--- src/rtl/seg_scan_ctrl.sv ---
// Time-multiplexed scan controller for an 8-digit seven-segment display.
// Holds {dp, nibble} per digit and scans enabled digits with an optional blanking gap.
`timescale 1ns/1ps
module seg_scan_ctrl #(
  parameter int REFRESH_DIV = 100000,
  parameter int GAP_CYCLES  = 16
) (
  input  logic       clk,
  input  logic       rst_n,
  input  logic       wr_en,
  input  logic [2:0] wr_addr,
  input  logic [4:0] wr_data,
  input  logic [7:0] digit_en,
  input  logic       blank,
  output logic [7:0] anodes,
  output logic [7:0] seg,
  output logic [2:0] digit_idx,
  output logic       frame_tick
);

  localparam int CW = $clog2(REFRESH_DIV + 1);
  localparam int GW = (GAP_CYCLES == 0) ? 1 : $clog2(GAP_CYCLES + 1);
  localparam logic [CW-1:0] CNT_LAST = CW'(REFRESH_DIV - 1);
  localparam logic [GW-1:0] GAP_LAST = GW'(GAP_CYCLES - 1);

  typedef enum logic [1:0] {IDLE, SHOW, GAP} state_t;

  state_t        state;
  logic [CW-1:0] cnt;
  logic [GW-1:0] gcnt;
  logic [4:0]    regfile [8];
  logic [2:0]    first_idx;
  logic [2:0]    nxt_idx;

  function automatic logic [7:0] decode(input logic [4:0] val);
    logic [7:0] pat;
    case (val[3:0])
      4'h0: pat = 8'hFC;
      4'h1: pat = 8'h60;
      4'h2: pat = 8'hDA;
      4'h3: pat = 8'hF2;
      4'h4: pat = 8'h66;
      4'h5: pat = 8'hB6;
      4'h6: pat = 8'hBE;
      4'h7: pat = 8'hE0;
      4'h8: pat = 8'hFE;
      4'h9: pat = 8'hF6;
      4'hA: pat = 8'hEE;
      4'hB: pat = 8'h3E;
      4'hC: pat = 8'h9C;
      4'hD: pat = 8'h7A;
      4'hE: pat = 8'h9E;
      default: pat = 8'h8E;
    endcase
    decode = {pat[7:1], val[4]};
  endfunction

  function automatic logic [2:0] lowest_en(input logic [7:0] en);
    lowest_en = 3'd0;
    for (int i = 7; i >= 0; i--) begin
      if (en[i]) lowest_en = 3'(i);
    end
  endfunction

  // Walk backwards so the closest enabled digit after cur is the last one assigned;
  // i = 8 wraps onto cur itself, which reselects a lone enabled digit.
  function automatic logic [2:0] next_en(input logic [2:0] cur, input logic [7:0] en);
    logic [2:0] idx;
    next_en = cur;
    for (int i = 8; i >= 1; i--) begin
      idx = cur + 3'(i);
      if (en[idx]) next_en = idx;
    end
  endfunction

  assign first_idx = lowest_en(digit_en);
  assign nxt_idx   = next_en(digit_idx, digit_en);

  always_ff @(posedge clk or negedge rst_n) begin
    if (!rst_n) begin
      for (int i = 0; i < 8; i++) regfile[i] <= 5'h00;
    end else if (wr_en) begin
      regfile[wr_addr] <= wr_data;
    end
  end

  // Outputs are registered from the next state; seg reads the register file as it
  // stood before this edge, giving writes a one-cycle path to the display.
  always_ff @(posedge clk or negedge rst_n) begin
    if (!rst_n) begin
      state      <= IDLE;
      digit_idx  <= 3'd0;
      cnt        <= '0;
      gcnt       <= '0;
      anodes     <= 8'h00;
      seg        <= 8'h00;
      frame_tick <= 1'b0;
    end else begin
      frame_tick <= 1'b0;
      if (blank || digit_en == 8'h00) begin
        state  <= IDLE;
        cnt    <= '0;
        gcnt   <= '0;
        anodes <= 8'h00;
        seg    <= 8'h00;
      end else begin
        case (state)
          IDLE: begin
            state     <= SHOW;
            digit_idx <= first_idx;
            cnt       <= '0;
            anodes    <= 8'b1 << first_idx;
            seg       <= decode(regfile[first_idx]);
          end
          SHOW: begin
            if (!digit_en[digit_idx] || cnt == CNT_LAST) begin
              cnt <= '0;
              if (GAP_CYCLES == 0) begin
                digit_idx  <= nxt_idx;
                anodes     <= 8'b1 << nxt_idx;
                seg        <= decode(regfile[nxt_idx]);
                frame_tick <= (nxt_idx <= digit_idx);
              end else begin
                state  <= GAP;
                gcnt   <= '0;
                anodes <= 8'h00;
                seg    <= 8'h00;
              end
            end else begin
              cnt <= cnt + 1'b1;
              seg <= decode(regfile[digit_idx]);
            end
          end
          GAP: begin
            if (gcnt == GAP_LAST) begin
              state      <= SHOW;
              gcnt       <= '0;
              cnt        <= '0;
              digit_idx  <= nxt_idx;
              anodes     <= 8'b1 << nxt_idx;
              seg        <= decode(regfile[nxt_idx]);
              frame_tick <= (nxt_idx <= digit_idx);
            end else begin
              gcnt <= gcnt + 1'b1;
            end
          end
          default: begin
            state  <= IDLE;
            anodes <= 8'h00;
            seg    <= 8'h00;
          end
        endcase
      end
    end
  end

endmodule
--- config.mk ---
export PLATFORM = ihp-sg13g2
export DESIGN_NAME = seg_scan_ctrl
export DESIGN_NICKNAME = d
export VERILOG_FILES = /design/src/rtl/seg_scan_ctrl.sv
export SDC_FILE = /design/constraint.sdc
export NUM_CORES = 1
export LEC_CHECK = 0
export ABC_AREA = 1
export BUFFER_PORTS_ARGS = -buffer_cell sg13g2_buf_2
export CAP_MARGIN = 20
export CORE_AREA = 20 20 249 161
export CTS_CLUSTER_SIZE = 6
export DETAILED_ROUTE_END_ITERATION = 8
export DIE_AREA = 0 0 269 181
export GPL_ROUTABILITY_DRIVEN = 0
export PLACE_DENSITY_LB_ADDON = 0.05
export REMOVE_ABC_BUFFERS = 1
export SYNTH_ARGS = -nofsm -noshare
export SYNTH_HDL_FRONTEND = slang
export SYNTH_SLANG_ARGS = --single-unit
--- constraint.sdc ---
create_clock -name clk -period 2.4 [get_ports clk]
set_clock_uncertainty 0.05 [all_clocks]
set_input_delay 0.12 -clock clk [delete_from_list [all_inputs] [get_ports clk]]
set_output_delay 0.12 -clock clk [all_outputs]
set_load 0.01 [all_outputs]
Word-level counts from Yosys, hierarchy flattened
Memory sizes are Yosys's and may differ from the RTL's.
Index checks and enable logic that the tools add are counted.
Widths: inputs -> output; s select.
- flip-flop bits (word level): 84
- latch bits: 0
- RAM bits: 0
- ROM bits: 336
- input bits: 20
- output and inout bits: 20
- word-level logic and storage cells: 136
- memories kept: 3
- memory list (name ; depth ; width ; read ports ; clocked after memory_dff ; wr ports ; line ; RTL):
    (name not given) ; 16 ; 7 ; 1 ; 0 ; 0 ; 37 ; case (val[3:0])
    (name not given) ; 16 ; 7 ; 1 ; 0 ; 0 ; 37 ;
    (name not given) ; 16 ; 7 ; 1 ; 0 ; 0 ; 37 ;
- add/subtract/negate cells: 9
- multipliers: 0
- divide/modulo/power cells: 0
- order comparisons: 14
- equality and inequality tests: 7
- shift-type cells: 2
- multiplexer cells: 68
- bitwise gates (word level): 5
- reduce and logical (&&, ||, !) cells: 13
- operators by type and width (kind ; count):
    $mux 17 ; 3
    $pmux 17 s3 ; 1
    $mux 5 ; 10
    $mux 3 ; 16
    $mux 8 ; 6
    $pmux 8 s3 ; 2
    $bmux 5 s3 ; 3
    $bwmux 40 ; 1
    $lt 3x4->1 const B ; 8
    $bmux 1 s3 ; 8
    $add 17x1->17 const B ; 1
    $eq 17x17->1 const B ; 1
    $ge 4x4->1 const B ; 4
    $not 3->4 ; 4
    $shl 1x3->8 const A ; 2
    $demux 5 s3 ; 1
    $add 3x3->3 const B ; 4
    $mux 1 ; 11
    $pmux 5 s2 ; 1
    $logic_not 8->1 ; 1
    $add 3x2->3 const B ; 2
    $mux 2 ; 3
    $ne 3x3->1 const B ; 2
    $pmux 2 s3 ; 1
    19 further kinds ; 22

Longest topological paths before layout
Gate-level depths: netlist of run 1.
An unclocked memory read counts as a cell.
- depth in word-level cells: 18
- mapped depth: 30
- mapped depth without buffers: 27

Least setup slack after synthesis of run 1
OpenSTA, ideal clock, no wires.
- path type: reg-to-reg
- start: reg digit_idx[0]
- end: reg seg[2]
- setup time: 0.125 ns
- data arrival time: 1.935 ns
- required time: 2.225 ns
- setup slack: 0.290 ns
- cell stages (with the launch flop): 25
- buffers on the path: 5
- period minus slack after synthesis: 2.110 ns
- cells stage by stage: dfrbpq_1 > buf_8 > buf_8 > nand2_2 > xnor2_1 > nor2b_1 > nor2_1 > nand2_1 > nand2_1 > nand2_1 > nand2_1 > nand2_1 > buf_8 > nand2_2 > buf_8 > buf_8 > nand2_1 > nand3_1 > nand3_1 > nand2_2 > inv_4 > nand3_1 > and2_1 > o21ai_1 > a21oi_1
- cells in the longest elaborated chain, start to end: 18
- elaborated cells between the ends (all ways): 46
- those cells by class: add/sub (7); mux (33); bitwise (2); reduce/logical (2); memory (2)
- ends and longest elaborated chain (what ; line ; RTL):
    start: declaration ; 17 ; output logic [2:0] digit_idx,
    start signal: assignment ; 110 ; digit_idx <= first_idx;
    start signal: assignment ; 119 ; digit_idx <= nxt_idx;
    start signal: assignment ; 139 ; digit_idx <= nxt_idx;
    $add 3x3->3 ; 71 ; idx = cur + 3'(i);
    $bmux 1 s3 ; 72 ; if (en[idx]) next_en = idx;
    $mux 1 (implied by the code) ; 72 ;
    $mux 3 (7 in series) ; 72 ;
    $not 3->4 (implied by the code) ; 141 ; seg <= decode(regfile[nxt_idx]);
    $bmux 5 s3 ; 141 ;
    $mux 5 (implied by the code) (2 in series) ; 141 ;
    $mem_v2 16x7 ; -- ;
    $mux 8 ; 135 ; if (gcnt == GAP_LAST) begin
    $pmux 8 s3 (*) ; 107 ; case (state)
    $mux 8 (*) ; 100 ; if (blank || digit_en == 8'h00) begin
    end signal: assignment ; 113 ; seg <= decode(regfile[first_idx]);
    end signal: assignment ; 131 ; seg <= decode(regfile[digit_idx]);
    end signal: assignment ; 141 ;
    end: declaration ; 16 ; output logic [7:0] seg,
Mark *: on every way between the ends. The rest lies on a longest branch, timed or not. The select of a mux whose other input is x is not followed.
A chain may end at the register's enable or synchronous reset.

Worst setup path after layout of run 1
- start: reg digit_idx[0]
- end: reg seg[5]
The elaborated chain is that of the path after synthesis.

==> results.ini, run 1 <==
[run_status]
violations = fanout limit
status = finished with violations

[floorplanning]
die_x_um = 269
core_area_mm2 = 0.03109
die_y_um = 181
row_count = 36
num_io_pins = 40
well_tap_count = 0
die-area_mm2 = 0.04869
initial_core_util_pct = 35.08

[timing]
finalSetupTns_ns = 0
post-route-min-period_ns = 2.382
period_share_pct = 99.25
worst_pin_slew_ns = 0.5027
drv_fanout = 1
fmax_mhz = 419.8
finalMaxSlewViolations = 0
final_hold_viol_count = 0
setup_viol = 0
maxSlewHeadroom_pct = 79.95
rsz0062_at_grt = yes

[detailed_routing]
dr.pass1.iters = 4
ant_nets = 0
drcViolationCount = 0
vias = 6523
drt-initial-drc-count = 454
wirelength_mm = 28.87
wire_per_inst_um = 27.26
routed_via_density = 6.160

[yosys]
synth_common_cells = nand2_1, o21ai_1, inv_1
ys_warn_count = 1
ys_ff_latch = 84
synth_most_common_cell = nand2_1
syn_area_mm2 = 0.01091
syn_area_per_cell_um2 = 12.19
seq_area_frac_synth_pct = 37.73
synth_top_area_cell = dfrbpq_1
ys_types = 31
ys.flop_type = dfrbpq_1
yosys-top-cells-area = dfrbpq_1, nand2_1, o21ai_1
synth.top_cell.area_share_pct = 37.73
syn_inst = 895

[run]
cap_violations = 0

[layout]
area_delta_synth_final_pct = 20.89
drive_gt1_share_pct = 19.26
final_cell_count_no_fill = 1059
design_area_mm2 = 0.01319
layout.nets = 1069
antenna-diode-count = 0
fin_util_pct = 42.41

[clocking]
cts_tree = built
htree_num_levels = 4
clock_path_buffers = 2
root_buffer = buf_8
clk_pin_slew_worst_paths_ns = 0.03
cts_sinks = 84
clock_latency_ns = 0.31
cts_buffers = 17

[worst_setup_path]
critPathLaunchType = flip-flop
cp_data_arrival_time_ns = 2.50
critPathMaxStageDelay_ns = 0.23
r2r_setup_slack_ns = 0.02
crit_family = simple AND/OR/NAND/NOR gates
path_max_fanout = 7
crit_type = flip-flop to flip-flop
crit_slowest_cell = dfrbpq_2
cpMostUsedCell = nand2_2
critPathRequiredTime_ns = 2.52
timing.rr.end = seg[5]
crit_path_end_kind = flip-flop
worstRegToRegCells = 23
crit_cells = 23
crit_chain = buf_8, nor2_2, xnor2_1, buf_2, buf_1, and3_1, nor2_2, nand2_2, nand2_2, nand2_2, nand2_2, buf_2, nand2_1, nand2_1, nand2_1, nand3_1, nand2_2, buf_2, nand2_2, o21ai_1, nand2_1, nand2_1, a22oi_1
crit_buf_inv = 5
r2r-start = digit_idx[0]

[grt]
grt_max_degree = 17
grt_usage_pct = 7.583
grt_pass1_vias = 6417
gr-total-overflow = 0
antenna_found_initial = 0
grt_pass1_wl_mm = 42.78

[min_path]
holdPathEnd = regfile[38]
hold_class = input pin to flip-flop
hold_start = wr_addr[2]
hold_depth = 4

[placement]
place_area_mm2 = 0.01158
dp.cells = 985
portBuffers = 39
dpl.hpwl_mm = 22.97

## area by class of cell
class,instances,area [um^2]
flip-flops and latches,84,4121
clock buffers,17,749.3
fillers,2028,17900
inverters,105,620.5
clock inverters,12,65.32
repair buffers,169,1626
multi-input cells,672,6006
## flip-flops by register name, summed over array words and instances, names as in the netlist
name,flops
anodes,8
cnt,17
digit_idx,3
frame_tick,1
gcnt,5
regfile,40
seg,8
state,2
## worst min-delay path: stages
cell and delay [ns]:
buf_2 0.08, nor2_1 0.05, nand2_1 0.07, o21ai_1 0.06
## what timing repair did
item	4_1_cts	5_1_grt
pin swaps	0	46
hold buffers	5	1
setup buffers	0	40
hold endpoints to repair	12	4
setup endpoints to repair	6	16
gates resized for setup	2	92
## per-layer routing
layer | GRT usage [%] | vias up | wire, um
Metal5 | 0 | - | 52
Metal4 | 0.07064 | 6 | 763
Metal3 | 14.76 | 168 | 15190
Metal2 | 15.50 | 3040 | 12860
Metal1 | - | 3309 | -
## kinds of logic (layout without fill, tap and decap cells)
logic type | Yosys count | in the layout | share of synthesized area, %
XOR/XNOR | 6 | 6 | 0.7984
buffers and inverters | 139 | 303 | 9.199
flip-flops | 84 | 84 | 37.73
AND/OR/NAND/NOR | 464 | 464 | 34.63
AO/OA/AOI/OAI | 202 | 202 | 17.64
## layout by cell type, fill, tap and decap left out, drive strengths merged
master,n
nor3,25
and3,2
a221oi,6
dlygate4sd3,6
buf,180
dfrbpq,84
nand4,3
a22oi,12
nor2b,12
a21oi,64
nor2,86
a21o,9
nor4,3
o21ai,111
xor2,1
xnor2,5
and2,4
nand3b,3
nand2,238
inv,117
nand2b,16
nand3,72
## worst max path at each step
| stage | from | slack [ns] | to |
|---|---|---|---|
| after floorplan | digit_idx[2] | -0.11 | seg[7] |
| after global placement | digit_idx[0] | 0.008 | seg[7] |
| after detailed placement | digit_idx[0] | -0.04 | seg[7] |
| after CTS | digit_idx[1] | 0.03 | seg[7] |
| after global routing | digit_idx[0] | -0.11 | seg[7] |
| final | digit_idx[0] | 0.02 | seg[5] |
## metrics by stage
step           hold WS (ns)  worst slack (ns)
6_report            0.06559           0.01811
5_1_grt             0.04862           -0.1092
2_1_floorplan        0.1670           -0.1096
3_5_place_dp         0.2277          -0.03963
4_1_cts           0.0001945           0.03383
3_3_place_gp         0.2171          0.008262
Power of run 1 is not shown: default switching activity piles up to over one toggle a cycle in this logic, so the estimate is an artifact.
==> inputs of run 2 (changes only) <==
--- a/config.mk
+++ b/config.mk
@@ -8,6 +8,8 @@
 export ABC_AREA = 1
 export BUFFER_PORTS_ARGS = -buffer_cell sg13g2_buf_2
 export CAP_MARGIN = 20
+export CELL_PAD_IN_SITES_DETAIL_PLACEMENT = 1
+export CELL_PAD_IN_SITES_GLOBAL_PLACEMENT = 2
 export CORE_AREA = 20 20 249 161
 export CTS_CLUSTER_SIZE = 6
 export DETAILED_ROUTE_END_ITERATION = 8
==> run 2 against run 1 <==
Compared with the run above:
- the run ends with fanout limit, setup timing unresolved
- setup slack got worse by 0.039 ns
- sequential share of layout area rose by 0.29 points
- clock-buffer cell count did not move
- wire length rose by 8.6%
- global-route usage rose by 0.64 points
- cell count did not move
- core utilization fell by 0.41 points
- via count rose by 1.5%
- sequential cell count did not move
- critical path type unchanged
- largest cell class unchanged
==> results.ini, run 2 (synthesized netlist as in run 1, its figures left out) <==
[floorplanning]
row_count = 36
die_y_um = 181
die-area_mm2 = 0.04869
die_x_um = 269
num_io_pins = 40
well_tap_count = 0
initial_core_util_pct = 35.08
core_area_mm2 = 0.03109

[detailed_routing]
ant_nets = 0
routed_via_density = 6.250
dr.pass1.iters = 5
drcViolationCount = 0
wirelength_mm = 31.35
vias = 6619
drt-initial-drc-count = 309
wire_per_inst_um = 29.60

[worst_setup_path]
crit_family = simple AND/OR/NAND/NOR gates
critPathMaxStageDelay_ns = 0.23
critPathRequiredTime_ns = 2.53
crit_buf_inv = 4
crit_slowest_cell = dfrbpq_2
cp_data_arrival_time_ns = 2.55
crit_cells = 26
crit_path_end_kind = flip-flop
crit_type = flip-flop to flip-flop
worstRegToRegCells = 26
critPathLaunchType = flip-flop
path_max_fanout = 7
cpMostUsedCell = nand2_1

[timing]
final_hold_viol_count = 0
setup_slack_ns = -0.02049
setup_viol = 2
worst_pin_slew_ns = 0.5827
maxSlewHeadroom_pct = 76.76
fmax_mhz = 413.1
finalMaxSlewViolations = 0
finalSetupTns_ns = -0.03619
post-route-min-period_ns = 2.420
rsz0062_at_grt = yes
drv_fanout = 1
period_share_pct = 100.9

[placement]
portBuffers = 39
pre_cts_slack_ns = -0.1297
dpl.hpwl_mm = 25.15

[min_path]
hold_depth = 3
hold_class = input pin to flip-flop

[layout]
drive_gt1_share_pct = 16.43
regMostFlops = regfile
layout.nets = 1069
largest_reg_flops = 40
final_cell_mix = nand2_1, o21ai_1, inv_1
area_delta_synth_final_pct = 19.73
final_common_cell = nand2_1
antenna-diode-count = 0
fillers = 2346
reg.largest.list = regfile: 40 flops, cnt: 17 flops

[run_status]
status = finished with violations
violations = fanout limit, setup timing

[grt]
grt_pass1_wl_mm = 46.63
gr-usage-metal2_pct = 16.82
busiest_layer = Metal2
grt_max_degree = 17
grt_use_metal4_pct = 0.1148
gr-usage-metal3_pct = 15.98
gr-total-overflow = 0
antenna_found_initial = 0
grt_usage_pct = 8.226
grt_pass1_vias = 6917

[run]
cap_violations = 0

[clocking]
cts_sinks = 84
htree_num_levels = 4
cts_tree = built
clk_pin_slew_worst_paths_ns = 0.03
cts_buffers = 17
clock_latency_ns = 0.30
clock_path_buffers = 2
root_buffer = buf_8

run 2: area by class of cell:
class / count / area [um^2] / area share, %
clock inverters: 12 / 65.32 / 0.5001
repair buffers: 169 / 1528 / 11.70
clock buffers: 17 / 749.3 / 5.738
inverters: 105 / 616.9 / 4.724
multi-input cells: 672 / 5982 / 45.80
flip-flops and latches: 84 / 4119 / 31.54
run 2: timing repair:
action / 4_1_cts / 5_1_grt
endpoints found under the setup margin: 6 / 17
gates resized for setup: 11 / 66
setup buffers: 5 / 30
hold endpoints to repair: 14 / 0
pin swaps: 4 / 28
hold buffers: 7 / 0
run 2: layer usage:
layer / part of all wire [%] / up-vias / wire length (um)
Metal5: 0.20 / - / 62
Metal4: 2.1 / 9 / 645
Metal3: 52 / 141 / 16250
Metal2: 46 / 3150 / 14390
Metal1: - / 3319 / -
run 2: through the flow:
step / cell area [um^2] / hold WS [ns] / util [%] / std cells
CTS: 12550 / 0.02474 / 40.35 / 1029
floorplan: 10510 / 0.1670 / - / 861
detailed placement: 11530 / 0.2321 / 37.09 / 988
global route: 13060 / 0.03727 / 42.01 / 1059
global placement: 11530 / 0.2171 / 37.09 / 988
finish: 13060 / 0.05856 / 42.01 / 1059
run 2: path summary, 6_finish.rpt:
path	from	end	slack (ns)
worst min-delay path	wr_addr[1]	regfile[26]	0.06
worst max register to register	digit_idx[0]	seg[4]	-0.02
min in group asynchronous	rst_n	cnt[16]	0.35
max in group asynchronous	rst_n	regfile[21]	1.23
worst max-delay path	digit_idx[0]	seg[4]	-0.02
worst min register to register	anodes[5]	anodes[5]	0.24
run 2: tightest hold or removal path: stages:
cell and delay (ns):
buf_2 0.08, nand3_1 0.11, o21ai_1 0.07
Power of run 2 is left out for the same reason.
==> inputs of run 3 (changes only) <==
--- a/config.mk
+++ b/config.mk
@@ -10,10 +10,10 @@
 export CAP_MARGIN = 20
 export CELL_PAD_IN_SITES_DETAIL_PLACEMENT = 1
 export CELL_PAD_IN_SITES_GLOBAL_PLACEMENT = 2
-export CORE_AREA = 20 20 249 161
+export CORE_AREA = 20 20 240 156
 export CTS_CLUSTER_SIZE = 6
 export DETAILED_ROUTE_END_ITERATION = 8
-export DIE_AREA = 0 0 269 181
+export DIE_AREA = 0 0 260 176
 export GPL_ROUTABILITY_DRIVEN = 0
 export PLACE_DENSITY_LB_ADDON = 0.05
 export REMOVE_ABC_BUFFERS = 1
==> run 3 against run 2 <==
Compared with the run above:
- the run ends with fanout limit unresolved
- global-route usage is 0.47 points higher
- sequential cell count stayed put
- first-iteration DRC count increased by 19%
- via count shrank 1.4%
- die area shrank 6.0%
- hold slack gained 0.023 ns
- critical path depth fell by 2
- sequential share of layout area shrank 0.091 points
- critical path type unchanged
- largest cell class unchanged
==> results.ini, run 3 (synthesized netlist as in run 1, its figures left out) <==
[layout]
layout.nets = 1065
drive_gt1_share_pct = 17.54
final_cell_mix = nand2_1, o21ai_1, inv_1
largest_reg_flops = 40
final_common_cell = nand2_1
final_cell_count_no_fill = 1055
antenna-diode-count = 0
area_delta_synth_final_pct = 20.13
regMostFlops = regfile
reg.largest.list = regfile: 40 flops, cnt: 17 flops
fillers = 2177

[grt]
grt_max_degree = 17
gr-total-overflow = 0
grt_pass1_vias = 6851
grt_pass1_wl_mm = 46.08
grt_usage_pct = 8.696
antenna_found_initial = 0

[timing]
finalMaxSlewViolations = 0
period_share_pct = 97.80
setup_slack_ns = 0.05288
worst_pin_slew_ns = 0.5295
final_hold_viol_count = 0
fmax_mhz = 426.1
finalSetupTns_ns = 0
rsz0062_at_grt = yes
drv_fanout = 1
maxSlewHeadroom_pct = 78.88
setup_viol = 0
post-route-min-period_ns = 2.347

[detailed_routing]
ant_nets = 0
routed_via_density = 6.186
dr.pass1.iters = 5
vias = 6526
drt-initial-drc-count = 368
wl_metal2_mm = 14.20
metal3_length_mm = 15.99
wire_per_inst_um = 29.13
metal4_wirelength_um = 527
drcViolationCount = 0
wirelength_mm = 30.73

[run_status]
violations = fanout limit
status = finished with violations

[clocking]
htree_num_levels = 4
clk_pin_slew_worst_paths_ns = 0.03
cts_tree = built
cts_sinks = 84
cts_buffers = 17
clock_path_buffers = 2
clock_latency_ns = 0.30
root_buffer = buf_8

[worst_setup_path]
critPathRequiredTime_ns = 2.53
crit_type = flip-flop to flip-flop
worstRegToRegCells = 24
critPathLaunchType = flip-flop
crit_path_end_kind = flip-flop
r2r_setup_slack_ns = 0.05
path_max_fanout = 8
r2r-start = digit_idx[0]
cp_data_arrival_time_ns = 2.47
timing.rr.end = seg[1]

[min_path]
hold_start = wr_addr[1]
holdPathEnd = regfile[26]
hold_class = input pin to flip-flop
hold_depth = 3

[floorplanning]
die_x_um = 260
die_y_um = 176
well_tap_count = 0
num_io_pins = 40
row_count = 35
initial_core_util_pct = 37.50
core_area_mm2 = 0.02908
die-area_mm2 = 0.04576

[run]
cap_violations = 0

[placement]
pre_cts_slack_ns = -0.09099
dpl.hpwl_mm = 24.65
portBuffers = 39
dp.cells = 981

## run 3: cell types whose count changed in the layout (fill, tap and decap cells not counted), moves of 3 or more
cell     change
nor2_1       -3
buf_1        -4
buf_4        +5
nand2_1      -7
nor2_2       +3
nand2_2      +7
buf_2        -4
## run 3: what timing repair did
action,CTS,global route
hold buffers,6,0
hold endpoints to repair,15,0
gates resized for setup,7,80
setup buffers,0,39
setup endpoints to repair,6,25
pin swaps,2,35
gates cloned,0,0
## run 3: metrics by stage
| step | hold WS, ns | utilization (%) | instance area, um^2 |
|---|---|---|---|
| floorplan | 0.1670 | - | 10510 |
| finish | 0.08149 | 45.05 | 13100 |
| global route | 0.08937 | 45.05 | 13100 |
| global placement | 0.2170 | 39.63 | 11530 |
| CTS | 0.06112 | 42.83 | 12460 |
| detailed placement | 0.2183 | 39.63 | 11530 |
## run 3: how the worst max path moves through the flow
| stage | from | end | slack (ns) | cells after the start |
|---|---|---|---|---|
| floorplan | digit_idx[2] | seg[7] | -0.11 | 18 |
| global placement | digit_idx[0] | seg[4] | -0.02 | 27 |
| detailed placement | digit_idx[0] | seg[1] | -0.09 | 27 |
| CTS | digit_idx[0] | seg[1] | 0.00005 | 29 |
| global route | digit_idx[0] | seg[6] | -0.14 | 25 |
| finish | digit_idx[0] | seg[1] | 0.05 | 24 |
## run 3: critical path: stages, from the launching register on
cell      delay [ns]
dfrbpq_2        0.24
buf_8           0.11
nand2_2         0.05
xnor2_1         0.19
nor2b_2         0.19
nor2_2          0.04
nand2_1         0.05
nand2_2         0.05
nand2_2         0.04
nand2_2         0.04
nand2_2         0.05
nand2_2         0.14
buf_8           0.13
nand2_2         0.03
nand3_1         0.15
nand2_2         0.07
nand2_2         0.05
nand2_2         0.09
nand2_2         0.10
nand2_2         0.06
nand3_1         0.09
nand3_1         0.06
nand2_1         0.06
nand2_1         0.04
nand2_1         0.05
## run 3: area by class of cell
cell class	count	area, um^2	area share [%]
clock inverter	12	65.32	0.4985
timing repair buffer	165	1540	11.76
inverter	105	624.2	4.763
clock buffer	17	749.3	5.719
multi-input combinational	672	6004	45.82
sequential	84	4121	31.45
## run 3: layer usage
metal   vias up  part of all wire, %  GRT usage [%]
Metal1     3302                    -              -
Metal2     3107                   46          18.34
Metal3      114                   52          16.51
Metal4        3                  1.7        0.02887
Metal5        -                0.062              0
Power of run 3 is left out for the same reason.
